`src/rtl/fifo_write_arbiter_pkg.sv`:
```
// Shared definitions for the FIFO write-port arbiter: FSM encoding,
// parameter defaults and the index-width helper.
package fifo_write_arbiter_pkg;

  typedef enum logic {
    IDLE  = 1'b0,
    BURST = 1'b1
  } arb_state_t;

  localparam int N_DEF         = 4;
  localparam int W_DEF         = 16;
  localparam int BURST_MAX_DEF = 4;

  // Width of the per-grant word counter; BURST_MAX is limited to 1..15.
  localparam int CNT_W = 4;

  // Index width for N requesters, never narrower than one bit.
  function automatic int id_width(input int n);
    return (n > 1) ? $clog2(n) : 1;
  endfunction

  localparam int ID_W_DEF = id_width(N_DEF);

endpackage

```
`src/rtl/fifo_write_arbiter_if.sv`:
```
// Bundle of requester handshake and FIFO write-port signals.
// slave is the arbiter's view, master is the requester/FIFO side.
interface fifo_write_arbiter_if
  import fifo_write_arbiter_pkg::*;
#(
  parameter int N = N_DEF,
  parameter int W = W_DEF
);
  localparam int ID_W = id_width(N);

  logic [N-1:0]    req_valid;
  logic [N*W-1:0]  req_data;
  logic [N-1:0]    req_ready;
  logic            w_full;
  logic            fifo_wr_en;
  logic [W-1:0]    fifo_wr_data;
  logic [ID_W-1:0] grant_id;
  logic            busy;

  modport slave (
    input  req_valid, req_data, w_full,
    output req_ready, fifo_wr_en, fifo_wr_data, grant_id, busy
  );

  modport master (
    output req_valid, req_data, w_full,
    input  req_ready, fifo_wr_en, fifo_wr_data, grant_id, busy
  );

endinterface

```
`src/rtl/fifo_write_arbiter_rr_priority_select.sv`:
```
// Rotating-priority selector: returns the first requester with a set
// valid bit, scanning upward from rr_ptr and wrapping past N-1.
module rr_priority_select
  import fifo_write_arbiter_pkg::*;
#(
  parameter int N    = N_DEF,
  parameter int ID_W = id_width(N)
) (
  input  logic [N-1:0]    req_valid,
  input  logic [ID_W-1:0] rr_ptr,
  output logic [ID_W-1:0] grant_idx,
  output logic            found
);

  logic [2*N-1:0] doubled;
  logic [2*N-1:0] rotated;
  int             offset;
  int             sum;

  // Rotate so that bit 0 of the low half corresponds to requester rr_ptr.
  assign doubled = {req_valid, req_valid};
  assign rotated = doubled >> rr_ptr;

  // Walk offsets from far to near so the nearest set bit is the last written.
  always_comb begin
    offset    = 0;
    found     = 1'b0;
    for (int k = N - 1; k >= 0; k--) begin
      if (rotated[k]) begin
        offset = k;
        found  = 1'b1;
      end
    end
    sum = int'(rr_ptr) + offset;
    if (sum >= N) begin
      sum = sum - N;
    end
    grant_idx = ID_W'(sum);
  end

endmodule

```
`src/rtl/fifo_write_arbiter.sv`:
```
// Round-robin arbiter that lets N requesters share one FIFO write port,
// granting bursts of up to BURST_MAX words with a one-cycle arbitration gap.
module fifo_write_arbiter
  import fifo_write_arbiter_pkg::*;
#(
  parameter int N         = N_DEF,
  parameter int W         = W_DEF,
  parameter int BURST_MAX = BURST_MAX_DEF
) (
  input  logic                write_clk,
  input  logic                reset,
  fifo_write_arbiter_if.slave bus
);

  localparam int              ID_W        = id_width(N);
  localparam logic [ID_W-1:0] LAST_ID     = ID_W'(N - 1);
  localparam logic [CNT_W-1:0] BURST_LIMIT = CNT_W'(BURST_MAX);

  arb_state_t       state_reg;
  logic [ID_W-1:0]  grant_id_reg;
  logic [ID_W-1:0]  rr_ptr_reg;
  logic [CNT_W-1:0] burst_cnt_reg;
  logic             busy_reg;

  logic [ID_W-1:0]  sel_idx;
  logic             sel_found;
  logic [ID_W-1:0]  rr_ptr_next;
  logic [CNT_W-1:0] burst_cnt_next;
  logic             in_burst;
  logic             grant_valid;
  logic             transfer;
  logic [N-1:0]     ready_vec;
  logic [W-1:0]     wr_data;

  rr_priority_select #(
    .N    (N),
    .ID_W (ID_W)
  ) u_select (
    .req_valid (bus.req_valid),
    .rr_ptr    (rr_ptr_reg),
    .grant_idx (sel_idx),
    .found     (sel_found)
  );

  assign in_burst       = (state_reg == BURST);
  assign grant_valid    = bus.req_valid[grant_id_reg];
  // A full FIFO blocks the write in the same cycle it rises.
  assign transfer       = in_burst & grant_valid & ~bus.w_full;
  assign burst_cnt_next = burst_cnt_reg + CNT_W'(1);
  assign rr_ptr_next    = (grant_id_reg == LAST_ID) ? '0 : grant_id_reg + ID_W'(1);

  // Only the grantee sees ready, and only while the FIFO has room.
  for (genvar gi = 0; gi < N; gi++) begin : g_ready
    assign ready_vec[gi] = in_burst & (grant_id_reg == ID_W'(gi)) & ~bus.w_full;
  end

  // Steer the grantee's word to the FIFO; valid whenever a grant is registered.
  always_comb begin
    wr_data = '0;
    for (int i = 0; i < N; i++) begin
      if (grant_id_reg == ID_W'(i)) begin
        wr_data = bus.req_data[i*W +: W];
      end
    end
  end

  // Arbitration FSM: pick a grantee in IDLE, count words in BURST, rotate on exit.
  always_ff @(posedge write_clk or posedge reset) begin
    if (reset) begin
      state_reg     <= IDLE;
      rr_ptr_reg    <= '0;
      grant_id_reg  <= '0;
      burst_cnt_reg <= '0;
      busy_reg      <= 1'b0;
    end else begin
      case (state_reg)
        IDLE: begin
          if (sel_found) begin
            grant_id_reg  <= sel_idx;
            burst_cnt_reg <= '0;
            busy_reg      <= 1'b1;
            state_reg     <= BURST;
          end
        end
        BURST: begin
          if (transfer) begin
            burst_cnt_reg <= burst_cnt_next;
            if (burst_cnt_next == BURST_LIMIT) begin
              rr_ptr_reg <= rr_ptr_next;
              busy_reg   <= 1'b0;
              state_reg  <= IDLE;
            end
          end else if (!bus.w_full && !grant_valid) begin
            // Grantee ran dry with room in the FIFO: give up the grant early.
            rr_ptr_reg <= rr_ptr_next;
            busy_reg   <= 1'b0;
            state_reg  <= IDLE;
          end
        end
        default: begin
          state_reg <= IDLE;
        end
      endcase
    end
  end

  assign bus.req_ready    = ready_vec;
  assign bus.fifo_wr_en   = transfer;
  assign bus.fifo_wr_data = wr_data;
  assign bus.grant_id     = grant_id_reg;
  assign bus.busy         = busy_reg;

endmodule

```
`src/flat_wrapper.sv`:
```
// flat-port wrapper written by rule: the top's interface ports become plain ports
module fifo_write_arbiter_flat import fifo_write_arbiter_pkg::*;
#(
  parameter int N         = N_DEF,
  parameter int W         = W_DEF,
  parameter int BURST_MAX = BURST_MAX_DEF
)
  (write_clk, reset, bus_req_valid, bus_req_data, bus_w_full, bus_req_ready, bus_fifo_wr_en, bus_fifo_wr_data, bus_grant_id, bus_busy);
  fifo_write_arbiter_if #(.N(N), .W(W)) bus_i ();
  input  logic write_clk;
  input  logic reset;
  input wire logic [$bits(bus_i.req_valid)-1:0] bus_req_valid;
  input wire logic [$bits(bus_i.req_data)-1:0] bus_req_data;
  input wire logic [$bits(bus_i.w_full)-1:0] bus_w_full;
  output wire logic [$bits(bus_i.req_ready)-1:0] bus_req_ready;
  output wire logic [$bits(bus_i.fifo_wr_en)-1:0] bus_fifo_wr_en;
  output wire logic [$bits(bus_i.fifo_wr_data)-1:0] bus_fifo_wr_data;
  output wire logic [$bits(bus_i.grant_id)-1:0] bus_grant_id;
  output wire logic [$bits(bus_i.busy)-1:0] bus_busy;
  assign bus_i.req_valid = bus_req_valid;
  assign bus_i.req_data = bus_req_data;
  assign bus_i.w_full = bus_w_full;
  assign bus_req_ready = bus_i.req_ready;
  assign bus_fifo_wr_en = bus_i.fifo_wr_en;
  assign bus_fifo_wr_data = bus_i.fifo_wr_data;
  assign bus_grant_id = bus_i.grant_id;
  assign bus_busy = bus_i.busy;
  fifo_write_arbiter #(.N(N), .W(W), .BURST_MAX(BURST_MAX)) u_core (.write_clk(write_clk), .reset(reset), .bus(bus_i));
endmodule
```
`config.mk`:
```
export PLATFORM = ihp-sg13g2
export DESIGN_NAME = fifo_write_arbiter_flat
export DESIGN_NICKNAME = d
export VERILOG_FILES = /design/src/rtl/fifo_write_arbiter_pkg.sv /design/src/rtl/fifo_write_arbiter_if.sv /design/src/rtl/fifo_write_arbiter_rr_priority_select.sv /design/src/rtl/fifo_write_arbiter.sv /design/src/flat_wrapper.sv
export SDC_FILE = /design/constraint.sdc
export NUM_CORES = 1
export LEC_CHECK = 0
export ABC_AREA = 1
export ABC_CLOCK_PERIOD_IN_PS = 1200
export BUFFER_PORTS_ARGS = -buffer_cell sg13g2_buf_2
export CELL_PAD_IN_SITES_DETAIL_PLACEMENT = 1
export CELL_PAD_IN_SITES_GLOBAL_PLACEMENT = 1
export CORE_MARGIN = 20
export CORE_UTILIZATION = 29
export CTS_BUF_LIST = sg13g2_buf_8
export CTS_CLUSTER_DIAMETER = 60
export CTS_CLUSTER_SIZE = 7
export DETAILED_ROUTE_END_ITERATION = 12
export PLACE_DENSITY = 0.94
export SYNTH_ARGS = -nofsm -noshare
export SYNTH_HDL_FRONTEND = slang
export SYNTH_SLANG_ARGS = --single-unit
```
`constraint.sdc`:
```
create_clock -name write_clk -period 1.2 [get_ports write_clk]
set_input_delay 0.12 -clock write_clk [delete_from_list [all_inputs] [get_ports write_clk]]
set_output_delay 0.12 -clock write_clk [all_outputs]
set_load 0.01 [all_outputs]
```
==> out/metrics.yaml <==
period_minus_slack_ns: 1.14
dr.pass1.iters: 4
grt_pass1_vias: 1672
dr.first_iter.drc_count: 70
ant_nets: 0
cp-end-kind: "flip-flop"
worstPathArrival_ns: 1.14
fp.dieH_um: 123
status: "finished clean"
synth_cell_type_count: 20
largest_reg_flops: 4
syn_area_um2: 2020
wl_per_cell_um: 28.1
hold_viol: 0
cts_tree: "done"
timing.hold.ws_ns: 0.298
path_max_fanout: 6
vias: 1665
cap_violations: 0
hpwl_um: 6940
hp-start: "u_core.burst_cnt_reg[1]"
grt_pass1_wl_um: 11900
nFillCells: 538
fanout_violations: 0
ys_seq_elements: 10
taps: 0
setup.worst_path.start: "u_core.rr_ptr_reg[0]"
port_buffers: 94
htreeDepth: 1
ir_worst_vdd_v: 0.00892
post-route-period-util_pct: 94.8
cts_sinks: 10
critPathKind: "reg2reg"
cts_root_buffer: "buf_8"
r2r_start: "u_core.rr_ptr_reg[0]"
coreArea_um2: 6590
p_leak_uw: 0.202
routabilityCongestion: 0.637
required_ns: 1.21
hold_class: "reg2reg"
area_delta_synth_final_pct: 52.2
cts_buffer_depth: 2
clock_skew_ns: 0.000287
final-setup-viol-count: 0
finalPower_uw: 3160
grt_usage_pct: 6.98
cp-start-kind: "flip-flop"
synth_cells: 178
fmax_mhz: 879
drive_above_1_share_pct: 49.3
rows: 21
antenna_found_initial: 0
syn_area_per_cell_um2: 11.3
initial_core_util_pct: 30.6
relSlewSlack_pct: 90.2
power.density_nw_per_um2: 1030
ff_latch_area_um2: 497
synthesis.nets: 249
clkLatencyLatePin_ns: 0.12
drc: 0
nets: 363
wl_um: 8140
die_area_um2: 15200
yosysWarningCount: 1
yosysSeqAreaShare_pct: 24.3
grt_max_degree: 9
viasPerCell: 5.74
maxSlewViolCount: 0
numCtsBuffers: 3
fp.dieW_um: 123
antenna_cells: 0
clkTransAtPathRegs_ns: 0.03
ioPinCount: 95
tightest_slew_ns: 0.246
multi_input_area_um2: 1380
overflow: 0
postPlaceCellArea_um2: 2920
finalInstanceArea_um2: 3070
rsz0062_at_grt: "yes"
-- per-layer routing --
layer / part of all wire (%) / routed length [um] / GRT usage, % / vias up
Metal1: - / - / - / 846
Metal2: 56 / 4530 / 18.5 / 780
Metal3: 42 / 3410 / 10.4 / 39
Metal4: 2.5 / 205 / 0 / 0
Metal5: 0 / 0 / 0 / -
-- placed cells by master, fill, tap and decap left out, drive strengths merged --
cell type / instances
a21o: 1
a21oi: 6
a22oi: 34
and2: 2
buf: 119
dfrbpq: 10
inv: 13
nand2: 72
nand3: 11
nor2: 12
nor2b: 2
nor3: 2
o21ai: 6
-- layout make-up --
cell class,instances,area share [%]
clock buffer,3,2.30
sequential,10,16.2
timing repair buffer,116,33.5
inverter,13,3.19
multi-input combinational,148,44.8
-- final timing paths --
check,to,slack [ns],depth (start not counted)
setup / recovery,u_core.burst_cnt_reg[2],0.06,12
hold / removal,u_core.burst_cnt_reg[1],0.30,2
setup reg to reg,u_core.burst_cnt_reg[2],0.06,12
hold reg to reg,u_core.burst_cnt_reg[1],0.30,2
max in group asynchronous,u_core.in_burst,0.66,3
min in group asynchronous,u_core.rr_ptr_reg[0],0.33,2
-- critical path, cell delays in order, from the launching register on --
cell	delay, ns
dfrbpq_2	0.25
inv_8	0.05
nand2_2	0.05
nand2_2	0.06
nand2_2	0.04
nand2_2	0.06
nor2_2	0.10
nand2_2	0.07
nand2_2	0.09
nand2_2	0.09
nand2_2	0.04
nand2_1	0.06
nor2_1	0.06
-- cells by family (layout without fill, tap and decap cells) --
| logic type | Yosys count | after routing | share of synthesized area [%] |
|---|---|---|---|
| AO/OA/AOI/OAI | 47 | 47 | 24.3 |
| buffers and inverters | 20 | 132 | 8.64 |
| flip-flops | 10 | 10 | 24.3 |
| AND/OR/NAND/NOR | 101 | 101 | 42.7 |
-- where the power goes --
group	internal (uW)	switching [uW]
Sequential	669	118
Combinational	848	1250
Clock	184	90.6
Total	1700	1460
-- synth_stat cells --
cell type	number	area share, %
nand2_1	49	18
and2_1	2	0.90
a21o_1	1	0.63
a21oi_1	6	2.7
inv_8	2	1.8
buf_1	4	1.4
nor2_2	4	2.2
nand2_2	23	12
o21ai_1	6	2.7
buf_4	1	0.72
buf_8	1	1.2
a22oi_1	34	18
inv_2	1	0.36
nor2b_1	2	0.90
dfrbpq_1	10	24
inv_1	10	2.7
nor3_1	2	0.90
nor2_1	8	2.9
buf_2	1	0.45
nand3_1	11	4.9
-- per-stage QoR --
step	setup WS [ns]	utilization (%)	cells	TNS [ns]
2_1_floorplan	0.142	-	178	0
3_3_place_gp	0.0351	44.2	281	0
3_5_place_dp	0.0134	44.2	281	0
4_1_cts	0.0112	45.4	284	0
5_1_grt	-0.0453	46.6	290	-0.117
6_report	0.0629	46.6	290	0
-- what timing repair did --
action / in CTS / in global routing
setup endpoints to repair: 7 / 25
resized for setup: 3 / 10
pin swaps: 0 / 2
cloned: 0 / 0
setup buffers: 0 / 6
hold buffers: 0 / 0
Power figures use the tool's default switching activity.
